==> src/rtl/ws2811_serializer.sv <==
// WS2811 NRZ serializer: latches one pixel colour per LOAD and shifts 24 pulse-width-coded bits.
// Define WS2811_GRB_ORDER_EN to load {green, red, blue} for WS2812-type strings.
`timescale 1ns/1ps
module ws2811_serializer #(
    parameter int NUM_LEDS     = 50,
    parameter int T0H          = 20,
    parameter int T1H          = 40,
    parameter int TBIT         = 63,
    parameter int RESET_CYCLES = 3000
) (
    input  logic       clk,
    input  logic       rst_n,
    input  logic       enable,
    input  logic [7:0] red,
    input  logic [7:0] green,
    input  logic [7:0] blue,
    output logic [7:0] ledindex,
    output logic       dout,
    output logic       busy,
    output logic       frame_done
);

    localparam int BW = (TBIT > 1) ? $clog2(TBIT) : 1;
    localparam int GW = (RESET_CYCLES > 1) ? $clog2(RESET_CYCLES) : 1;

    localparam logic [BW-1:0] TBIT_M1 = BW'(TBIT - 1);
    localparam logic [BW-1:0] T0H_W   = BW'(T0H);
    localparam logic [BW-1:0] T1H_W   = BW'(T1H);
    localparam logic [GW-1:0] GAP_M1  = GW'(RESET_CYCLES - 1);
    localparam logic [7:0]    LAST    = 8'(NUM_LEDS - 1);

    typedef enum logic [1:0] {
        GAP,
        IDLE,
        SEND
    } state_t;

    state_t        state;
    logic [GW-1:0] gapcnt;
    logic [BW-1:0] bitcnt;
    logic [4:0]    bitidx;
    logic [7:0]    pixcnt;
    logic [23:0]   sreg;

    logic [23:0]   color;
    logic [7:0]    next_idx;
    logic [BW-1:0] bitcnt_inc;
    logic [BW-1:0] thr;
    logic          bit_last;
    logic          pix_last;
    logic          more_pix;
    logic          hi_nx;

`ifdef WS2811_GRB_ORDER_EN
    assign color = {green, red, blue};
`else
    assign color = {red, green, blue};
`endif

    assign next_idx   = (ledindex == LAST) ? 8'd0 : ledindex + 8'd1;
    assign bitcnt_inc = bitcnt + 1'b1;
    assign thr        = sreg[23] ? T1H_W : T0H_W;
    assign bit_last   = (bitcnt == TBIT_M1);
    assign pix_last   = (bitidx == 5'd23);
    assign more_pix   = (pixcnt < LAST);
    // dout is registered from the bit counter value the next cycle will hold
    assign hi_nx      = (bitcnt_inc < thr);

    always_ff @(posedge clk or negedge rst_n) begin
        if (!rst_n) begin
            state      <= GAP;
            gapcnt     <= '0;
            bitcnt     <= '0;
            bitidx     <= '0;
            pixcnt     <= '0;
            sreg       <= '0;
            ledindex   <= '0;
            dout       <= 1'b0;
            busy       <= 1'b0;
            frame_done <= 1'b0;
        end else begin
            frame_done <= 1'b0;
            unique case (state)
                GAP: begin
                    dout <= 1'b0;
                    if (gapcnt == GAP_M1) begin
                        gapcnt <= '0;
                        if (enable) begin
                            sreg     <= color;
                            ledindex <= next_idx;
                            pixcnt   <= ledindex;
                            bitcnt   <= '0;
                            bitidx   <= '0;
                            dout     <= 1'b1;
                            busy     <= 1'b1;
                            state    <= SEND;
                        end else begin
                            state <= IDLE;
                        end
                    end else begin
                        gapcnt <= gapcnt + 1'b1;
                    end
                end
                IDLE: begin
                    dout <= 1'b0;
                    if (enable) begin
                        sreg     <= color;
                        ledindex <= next_idx;
                        pixcnt   <= ledindex;
                        bitcnt   <= '0;
                        bitidx   <= '0;
                        dout     <= 1'b1;
                        busy     <= 1'b1;
                        state    <= SEND;
                    end
                end
                SEND: begin
                    if (bit_last) begin
                        bitcnt <= '0;
                        if (pix_last && more_pix) begin
                            sreg     <= color;
                            ledindex <= next_idx;
                            pixcnt   <= ledindex;
                            bitidx   <= '0;
                            dout     <= 1'b1;
                        end else if (pix_last) begin
                            gapcnt     <= '0;
                            dout       <= 1'b0;
                            busy       <= 1'b0;
                            frame_done <= 1'b1;
                            state      <= GAP;
                        end else begin
                            sreg   <= {sreg[22:0], 1'b0};
                            bitidx <= bitidx + 5'd1;
                            dout   <= 1'b1;
                        end
                    end else begin
                        bitcnt <= bitcnt_inc;
                        dout   <= hi_nx;
                    end
                end
                default: begin
                    state <= GAP;
                    dout  <= 1'b0;
                    busy  <= 1'b0;
                end
            endcase
        end
    end

endmodule
==> config.mk <==
export PLATFORM = asap7
export DESIGN_NAME = ws2811_serializer
export DESIGN_NICKNAME = d
export VERILOG_FILES = /design/src/rtl/ws2811_serializer.sv
export SDC_FILE = /design/constraint.sdc
export NUM_CORES = 1
export LEC_CHECK = 0
export ABC_CLOCK_PERIOD_IN_PS = 630
export BUFFER_PORTS_ARGS = -buffer_cell BUFx4_ASAP7_75t_R
export CAP_MARGIN = 40
export CORE_ASPECT_RATIO = 1.25
export CORE_MARGIN = 2.5
export CORE_UTILIZATION = 55
export CORNER = TC
export CTS_CLUSTER_SIZE = 25
export DETAILED_ROUTE_END_ITERATION = 10
export PLACE_DENSITY = 0.77
export SLEW_MARGIN = 20
export SYNTH_ARGS = -nofsm -noshare
export SYNTH_HDL_FRONTEND = slang
export SYNTH_SLANG_ARGS = --single-unit
==> constraint.sdc <==
# times in ps, capacitances in fF
create_clock -name clk -period 630 [get_ports clk]
set_clock_uncertainty 5 [all_clocks]
set_input_delay 0 -clock clk [delete_from_list [all_inputs] [get_ports clk]]
set_output_delay 0 -clock clk [all_outputs]
set_load 2 [all_outputs]
Word-level counts from Yosys, hierarchy flattened
Cells that the tools add are included.
- bits in registers: 68
- bits of input ports: 27
- output and inout bits: 11
- logic and storage cells: 95
- add/sub/neg operators: 4
- $lt $le $gt $ge: 2
- eq/ne operators: 13
- multiplexer cells: 56
- reduce and logical (&&, ||, !) cells: 10
- operators by type and width (cell ; number):
    $mux W24 ; 5
    $mux W8 ; 9
    $pmux W24 S3 ; 1
    $mux W12 ; 4
    $pmux W8 S3 ; 2
    $mux W5 ; 5
    $mux W6 ; 4
    $pmux W12 S2 ; 1
    $pmux W6 S3 ; 1
    $reduce_and A4 Y1 ; 4
    $pmux W5 S3 ; 1
    $mux W1 ; 14
    $add A12 B1 Y12 const B ; 1
    $eq A12 B12 Y1 const B ; 1
    $mux W2 ; 6
    $ne A2 B2 Y1 const B ; 6
    $add A8 B1 Y8 const B ; 1
    $eq A8 B6 Y1 const B ; 1
    $lt A8 B6 Y1 const B ; 1
    $add A6 B1 Y6 const B ; 1
    $eq A6 B6 Y1 const B ; 1
    $lt A6 B6 Y1 ; 1
    $pmux W1 S3 ; 2
    $pmux W2 S3 ; 1
    other kinds (11) ; 11

Depth between registers and ports, before layout
Gate-level depths: netlist of run 1.
- depth in word-level cells: 5
- gate-level depth with buffers: 9

Least setup slack after synthesis of run 1
OpenSTA, ideal clock, no wires.
- path kind: register to register
- start: register gapcnt[0]
- end: register ledindex[3]
- arrival: 337.2 ps
- path slack: 259.5 ps
- stages on the path, launching flop included: 8
- path through: DFFASRHQNx1 OR5x1 OR5x1 BUFx3 AOI211x1 BUFx2 AND4x1 XNOR2x1
- word-level cells in the longest chain between the ends: 3
- ends and longest elaborated chain (what ; RTL line ; source):
    start, declared ; 39 ; logic [GW-1:0] gapcnt;
    start signal, assigned ; 101 ; gapcnt <= gapcnt + 1'b1;
    $eq A12 B12 Y1 ; 86 ; if (gapcnt == GAP_M1) begin
    $ne A2 B2 Y1 (no line) ; -- ;
    $reduce_and A4 Y1 (no line) ; -- ;
    end signal, assigned ; 90 ; ledindex <= next_idx;
    end signal, assigned ; 108 ; ledindex <= next_idx;
    end signal, assigned ; 122 ; ledindex <= next_idx;
    end, declared ; 17 ; output logic [7:0] ledindex,
Every way passes these cells.
A chain may end at the register's enable or synchronous reset.

Worst setup path after layout of run 1
- start: register state[1]
- end: register sreg[19]
- word-level cells in the longest chain between the ends: 3
- elaborated cells between the ends (all ways): 9
- classes of those cells: eq/ne: 5; mux: 1; reduce/logical: 3
- ends and longest elaborated chain (what ; RTL line ; source):
    start, declared ; 38 ; state_t state;
    start signal, assigned ; 71 ; state <= GAP;
    start signal, assigned ; 96 ; state <= SEND;
    start signal, assigned ; 98 ; state <= IDLE;
    $eq A2 B2 Y1 (tied with other cells) ; 83 ; unique case (state)
    $ne A3 B3 Y1 (no line) (tied with other cells) ; -- ;
    $reduce_and A4 Y1 (no line) ; -- ;
    end signal, assigned ; 89 ; sreg <= color;
    end signal, assigned ; 107 ; sreg <= color;
    end signal, assigned ; 121 ; sreg <= color;
    end, declared ; 43 ; logic [23:0] sreg;
Several ways; a longest one is shown, not always the timed one.

==> results of run 1 <==
layer usage:
metal	track usage	vias up
M1	-	1608
M2	0.120	2263
M3	0.118	212
M4	0.0224	32
M5	0.0216	0
M6	0	0
M7	0	-
Yosys cell counts:
cell type,instances
AO32x1,6
BUFx2,19
OAI21x1,10
OR5x1,5
DFFASRHQNx1,68
OR3x1,14
OA31x2,24
AO21x1,36
AND4x1,7
OA211x2,6
XNOR2x1,1
NAND2x1,18
AOI211x1,1
AOI21x1,16
OA21x2,6
OR4x1,5
TIEHIx1,1
AND2x2,29
BUFx3,3
NOR3x1,1
AND3x1,19
AO31x2,1
XOR2x2,1
AND5x1,2
AO21x2,1
NAND3x1,2
BUFx4f,1
XNOR2x2,4
NOR2x1,30
OR2x2,8
OAI22x1,4
INVx1,54
cell type report:
class	count	area [sq um]	share of cell area
multi-input cells	257	28.4	0.393
flip-flops and latches	68	25.8	0.357
repair buffers	97	8.31	0.115
well taps	82	2.39	0.0332
tie cells	68	2.97	0.0412
inverters	54	2.36	0.0327
clock buffers	16	1.94	0.0269
worst register-to-register path, stage by stage (launching register included):
cell,delay [ps]
DFFASRHQNx1,87
INVx1,40
NAND2x1,37
OR3x1,41
BUFx3,39
NAND2x1,73
BUFx3,62
OA31x2,43
cells in the final DEF (no fill, tap or decap), types with 6 or more instances in the layout:
| cell type | instances |
|---|---|
| AND2x2 | 29 |
| AND3x1 | 19 |
| AND4x1 | 7 |
| AO21x1 | 35 |
| AO32x1 | 6 |
| AOI21x1 | 16 |
| BUFx2 | 57 |
| BUFx4 | 46 |
| BUFx8 | 6 |
| DFFASRHQNx1 | 68 |
| INVx1 | 54 |
| NAND2x1 | 18 |
| NOR2x1 | 30 |
| OA211x2 | 6 |
| OA21x2 | 6 |
| OA31x2 | 24 |
| OAI21x1 | 10 |
| OR2x2 | 8 |
| OR3x1 | 14 |
| TIEHIx1 | 68 |
power by group through the flow:
stage | combinational, W | sequential, W | clock, W
floorplan | 0.00000296 | 0.0000827 | 0
global placement | 0.00000969 | 0.0000827 | 0
detailed placement | 0.00000976 | 0.0000827 | 0
CTS | 0.0000155 | 0.0000802 | 0.0000982
global route | 0.0000168 | 0.0000801 | 0.000103
finish | 0.0000159 | 0.0000802 | 0.0000977
cell families after synthesis:
group           synth area share
compound gates             0.249
buf+inv                   0.0708
flops                      0.442
simple gates               0.220
xor+xnor                  0.0168
other cells             0.000750
registers in the layout (all words and copies together), names as in the netlist:
name        flops
state           2
sreg           24
ledindex        8
pixcnt          8
bitcnt          6
dout            1
busy            1
frame_done      1
gapcnt         12
bitidx          5
per-stage QoR:
step                worst slack, ps  total power (W)
floorplan                       260        0.0000857
global placement                198        0.0000924
detailed placement              193        0.0000925
CTS                             189         0.000194
global route                    171         0.000200
finish                          186         0.000194
worst paths after layout:
check | to | slack (ps) | depth (start not counted)
setup / recovery | sreg[19] | 186 | 7
hold / removal | gapcnt[7] | -2 | 5
setup reg to reg | sreg[19] | 186 | 7
hold reg to reg | pixcnt[5] | 52 | 1
max in group asynchronous | gapcnt[9] | 559 | 5
min in group clk | sreg[0] | 13 | 5
==> flow_summary_export.csv, run 1 <==
group,metric,value,unit
status,status,"finished, violations left",
status,violations,"negative hold slack",
grt,grtUsageTotal,0.0579,
floorplanning,core,101,sq um
floorplanning,die_h,16.5,um
timing,drv_slew,0,
yosys,syn_area,58.3,sq um
yosys,ys_ff_latch,68,
setup_path,slowest_delay,87,ps
placement,place_inst,570,
clocking,clk_latency,62,ps
floorplanning,pin_count,38,
setup_path,crit-reg2reg-launch,"state[1]",
clocking,cts.htree.levels,3,
clocking,cts_hold_buf,56,
layout,syn_to_final_growth,23.7,%
timing,post-route-period-util,0.704,
clocking,cts_buffers,9,
timing,period_needed,444,ps
clocking,cts_tree,"done",
setup_path,critPathBufInv,3,
pwr,p_clk_frac,0.504,
placement,place_area,66.0,sq um
floorplanning,row_count,41,
layout,nFillCells,493,
yosys,netlist.area_leader.share,0.442,
routing,dr_total_vias,4115,
routing,m4_length,106,um
timing,tns,0,ps
grt,globalRouteOverflowTotal,0,
yosys,ys_types,32,
placement,io_buffers,37,
grt,grt_pass1_wl,1.79,mm
setup_path,required,670,ps
layout,instances_no_fill,642,
layout,fin_nets,582,
floorplanning,dieArea,235,sq um
routing,routed_wl,1.10,mm
pwr,seqPwrFrac,0.414,
pwr,power_leakage,60.1,nW
pwr,swShare,0.260,
timing,whs,-2.44,ps
timing,finalHoldViolations,2,
yosys,yosysTopAreaCell,"DFFASRHQNx1",
pwr,ir_worst_vdd,1150,uV
grt,grt_max_degree,69,
layout,final_util,0.714,
setup_path,critPathTopFamily,"simple AND/OR/NAND/NOR gates",
routing,drc,0,
pwr,p_comb_frac,0.082,
grt,grt_pass1_vias,3895,
clocking,cts-root-buf,"BUFx4",
setup_path,crit_fanout,26,
layout,final_area,72.1,sq um
timing,fmax,2.25,GHz
setup_path,cp.arrival,483,ps
clocking,postCtsSetupRepairBufs,0,
timing,relSlewSlack,0.462,
routing,wl_m3,565,um
routing,ant_nets,0,
yosys,yosysWarnings,1,
setup_path,end_kind,"register",
setup_path,path_cells,"INVx1 > NAND2x1 > OR3x1 > BUFx3 > NAND2x1 > BUFx3 > OA31x2",
setup_path,cp_slowest_cell,"DFFASRHQNx1",
pwr,intPower,0.000143,W
layout,diodes,0,
placement,hpwl,740,um
clocking,max-clock-path-buffers,2,
clocking,cts.sinks,68,
min_path,hold_path.class,"in2async",
routing,wl_m2,379,um
timing,setup_viol,0,
placement,gp_congestion,0.512,
setup_path,critPathLaunchType,"register",
timing,tightest_slew,172,ps
routing,top_layer_used,"M5",
pwr,switchingPower,0.0000503,W
layout,drive_gt1_frac,0.346,
floorplanning,initial_core_util,0.577,
yosys,ys_seq_area_frac,0.442,
routing,dr.pass1.iters,3,
routing,via_per_inst,6.41,
yosys,synth_cells,403,
floorplanning,die_w,14.2,um
yosys,synth.avg_cell_area,0.145,sq um
run,max-cap-violations,0,
setup_path,crit_start,"state[1]",
routing,avgRoutedWirePerCell,1.71,um
setup_path,crit_type,"reg2reg",
timing,rsz0062_at_grt,"false",
routing,first_iter_violations,97,
yosys,ys_top_cells_by_area,"DFFASRHQNx1 44%, OA31x2 9.0%, AO21x1 5.4%, NOR2x1 4.5%, AND2x2 4.4%",
clocking,clk_pin_slew,21,ps
pwr,power_density,2690,mW/mm^2
(Power assumes the default switching activity.)
==> inputs of run 2 (changes only) <==
--- a/config.mk
+++ b/config.mk
@@ -5,7 +5,7 @@
 export SDC_FILE = /design/constraint.sdc
 export NUM_CORES = 1
 export LEC_CHECK = 0
-export ABC_CLOCK_PERIOD_IN_PS = 630
+export ABC_CLOCK_PERIOD_IN_PS = 409
 export BUFFER_PORTS_ARGS = -buffer_cell BUFx4_ASAP7_75t_R
 export CAP_MARGIN = 40
 export CORE_ASPECT_RATIO = 1.25
==> constraint.sdc (replaced) <==
# times in ps, capacitances in fF
create_clock -name clk -period 409 [get_ports clk]
set_clock_uncertainty 5 [all_clocks]
set_input_delay 0 -clock clk [delete_from_list [all_inputs] [get_ports clk]]
set_output_delay 0 -clock clk [all_outputs]
set_load 2 [all_outputs]
==> run 2 against run 1 <==
Compared with the run above: the run now ends clean; non-clock buffer count is 9 higher; critical path type unchanged; die area stayed put; first-iteration DRC count is 38% higher; critical endpoint is now sreg[0]; combinational power is 53% higher; clock power is 45% higher; routed wire length is 2.4% lower; count of clock-buffer cells in the layout stayed put.
==> flow_summary_export.csv, run 2 (synthesis gave the netlist of run 1 again) <==
group,metric,value,unit
status,status,"finished clean",
pwr,power_leakage,62.5,nW
layout,syn_to_final_growth,25.2,%
floorplanning,dieArea,235,sq um
placement,place_area,66.7,sq um
floorplanning,initial_core_util,0.577,
min_path,hold_path.class,"in2async",
placement,hpwl,734,um
layout,nFillCells,517,
timing,fmax,2.59,GHz
pwr,ir_worst_vdd,1800,uV
clocking,max-clock-path-buffers,2,
pwr,p_clk_frac,0.491,
clocking,cts_buffers,9,
setup_path,end_kind,"register",
floorplanning,core,101,sq um
pwr,swShare,0.264,
setup_path,critPathLaunchType,"register",
timing,drv_slew,0,
routing,avgRoutedWirePerCell,1.64,um
timing,setup_viol,0,
setup_path,crit_fanout,43,
routing,dr.pass1.iters,4,
pwr,p_comb_frac,0.084,
layout,largest_reg_flops,24,
run,max-cap-violations,0,
layout,top_register,"sreg",
grt,grt_max_degree,69,
timing,tns,0,ps
floorplanning,die_w,14.2,um
layout,final_cell_mix,"68 x DFFASRHQNx1, 68 x TIEHIx1, 59 x BUFx2",
floorplanning,die_h,16.5,um
setup_path,cp.arrival,438,ps
grt,grt_pass1_vias,3912,
setup_path,r2r_end,"sreg[0]",
grt,globalRouteOverflowTotal,0,
grt,grtUsageTotal,0.0578,
timing,tightest_slew,132,ps
routing,dr_total_vias,4229,
floorplanning,pin_count,38,
pwr,power_density,3980,mW/mm^2
timing,finalHoldViolations,0,
clocking,cts.htree.levels,3,
clocking,cts.sinks,68,
timing,rsz0062_at_grt,"false",
setup_path,reg2reg_slack,23,ps
clocking,cts-root-buf,"BUFx4",
setup_path,worstRegToRegCells,8,
clocking,clk_pin_slew,21,ps
layout,fin_nets,591,
clocking,cts_tree,"done",
timing,period_needed,386,ps
timing,post-route-period-util,0.944,
routing,ant_nets,0,
layout,drive_gt1_frac,0.357,
layout,diodes,0,
setup_path,crit_type,"reg2reg",
pwr,switchingPower,0.0000766,W
routing,first_iter_violations,134,
setup_path,required,461,ps
layout,reg.largest.list,"sreg x24, gapcnt x12",
timing,relSlewSlack,0.586,
pwr,seqPwrFrac,0.426,
placement,io_buffers,37,
pwr,intPower,0.000214,W
routing,routed_wl,1.07,mm
layout,final_area,73.0,sq um
grt,grt_pass1_wl,1.80,mm
floorplanning,row_count,41,
routing,drc,0,
setup_path,crit-reg2reg-launch,"gapcnt[0]",
routing,via_per_inst,6.50,
clocking,clk_latency,62,ps
placement,gp_congestion,0.523,
## run 2: per-layer routing
| layer | part of all wire | routed length [um] | global-route usage |
|---|---|---|---|
| M7 | 0 | 0 | 0 |
| M6 | 0 | 0 | 0 |
| M5 | 0.041 | 44 | 0.0204 |
| M4 | 0.092 | 98 | 0.0234 |
| M3 | 0.50 | 539 | 0.116 |
| M2 | 0.36 | 387 | 0.122 |
## run 2: critical path, stage by stage (launching register included)
cell and delay [ps]:
DFFASRHQNx1 76, OR5x1 59, OR5x1 55, AOI211x1 19, BUFx8 36, NAND2x1 16, BUFx4f 34, AO32x1 46
BUFx2 19
## run 2: cell type report
cell class,instances,area (sq um),area share
Multi-Input combinational cell,257,28.4,0.389
Sequential cell,68,25.8,0.353
Timing Repair Buffer,106,9.33,0.128
Tie cell,68,2.97,0.0407
Tap cell,82,2.39,0.0328
Inverter,54,2.36,0.0324
Clock buffer,16,1.79,0.0246
## run 2: through the flow
step	setup slack (ps)	utilization	total power, W	hold slack [ps]	cells
CTS	9.21	0.719	0.000291	10.8	648
detailed placement	28.3	0.660	0.000142	30.4	576
global placement	33.6	0.660	0.000142	29.4	576
global route	1.23	0.723	0.000300	6.70	651
floorplan	38.5	-	0.000132	-26.2	470
finish	22.9	0.723	0.000290	6.60	651
## run 2: power groups by stage
stage / Combinational [W] / Clock [W] / Sequential (W)
floorplan: 0.00000453 / 0 / 0.000127
global placement: 0.0000149 / 0 / 0.000127
detailed placement: 0.0000150 / 0 / 0.000127
CTS: 0.0000239 / 0.000144 / 0.000124
global route: 0.0000259 / 0.000151 / 0.000123
finish: 0.0000243 / 0.000142 / 0.000124
## run 2: worst max-delay path by stage
stage / startpoint / to / slack (ps) / depth (start not counted)
after CTS: bitcnt[2] / sreg[0] / 9 / 8
final: gapcnt[0] / sreg[0] / 23 / 8
after floorplan: gapcnt[0] / ledindex[3] / 39 / 7
after global routing: bitcnt[3] / sreg[0] / 1 / 8
after global placement: gapcnt[0] / sreg[0] / 34 / 7
after detailed placement: state[1] / sreg[13] / 28 / 7
## run 2: what timing repair did
action,4_1_cts,5_1_grt
hold endpoints to repair,96,0
hold buffers,56,0
setup buffers,0,3
endpoints found under the setup margin,0,1
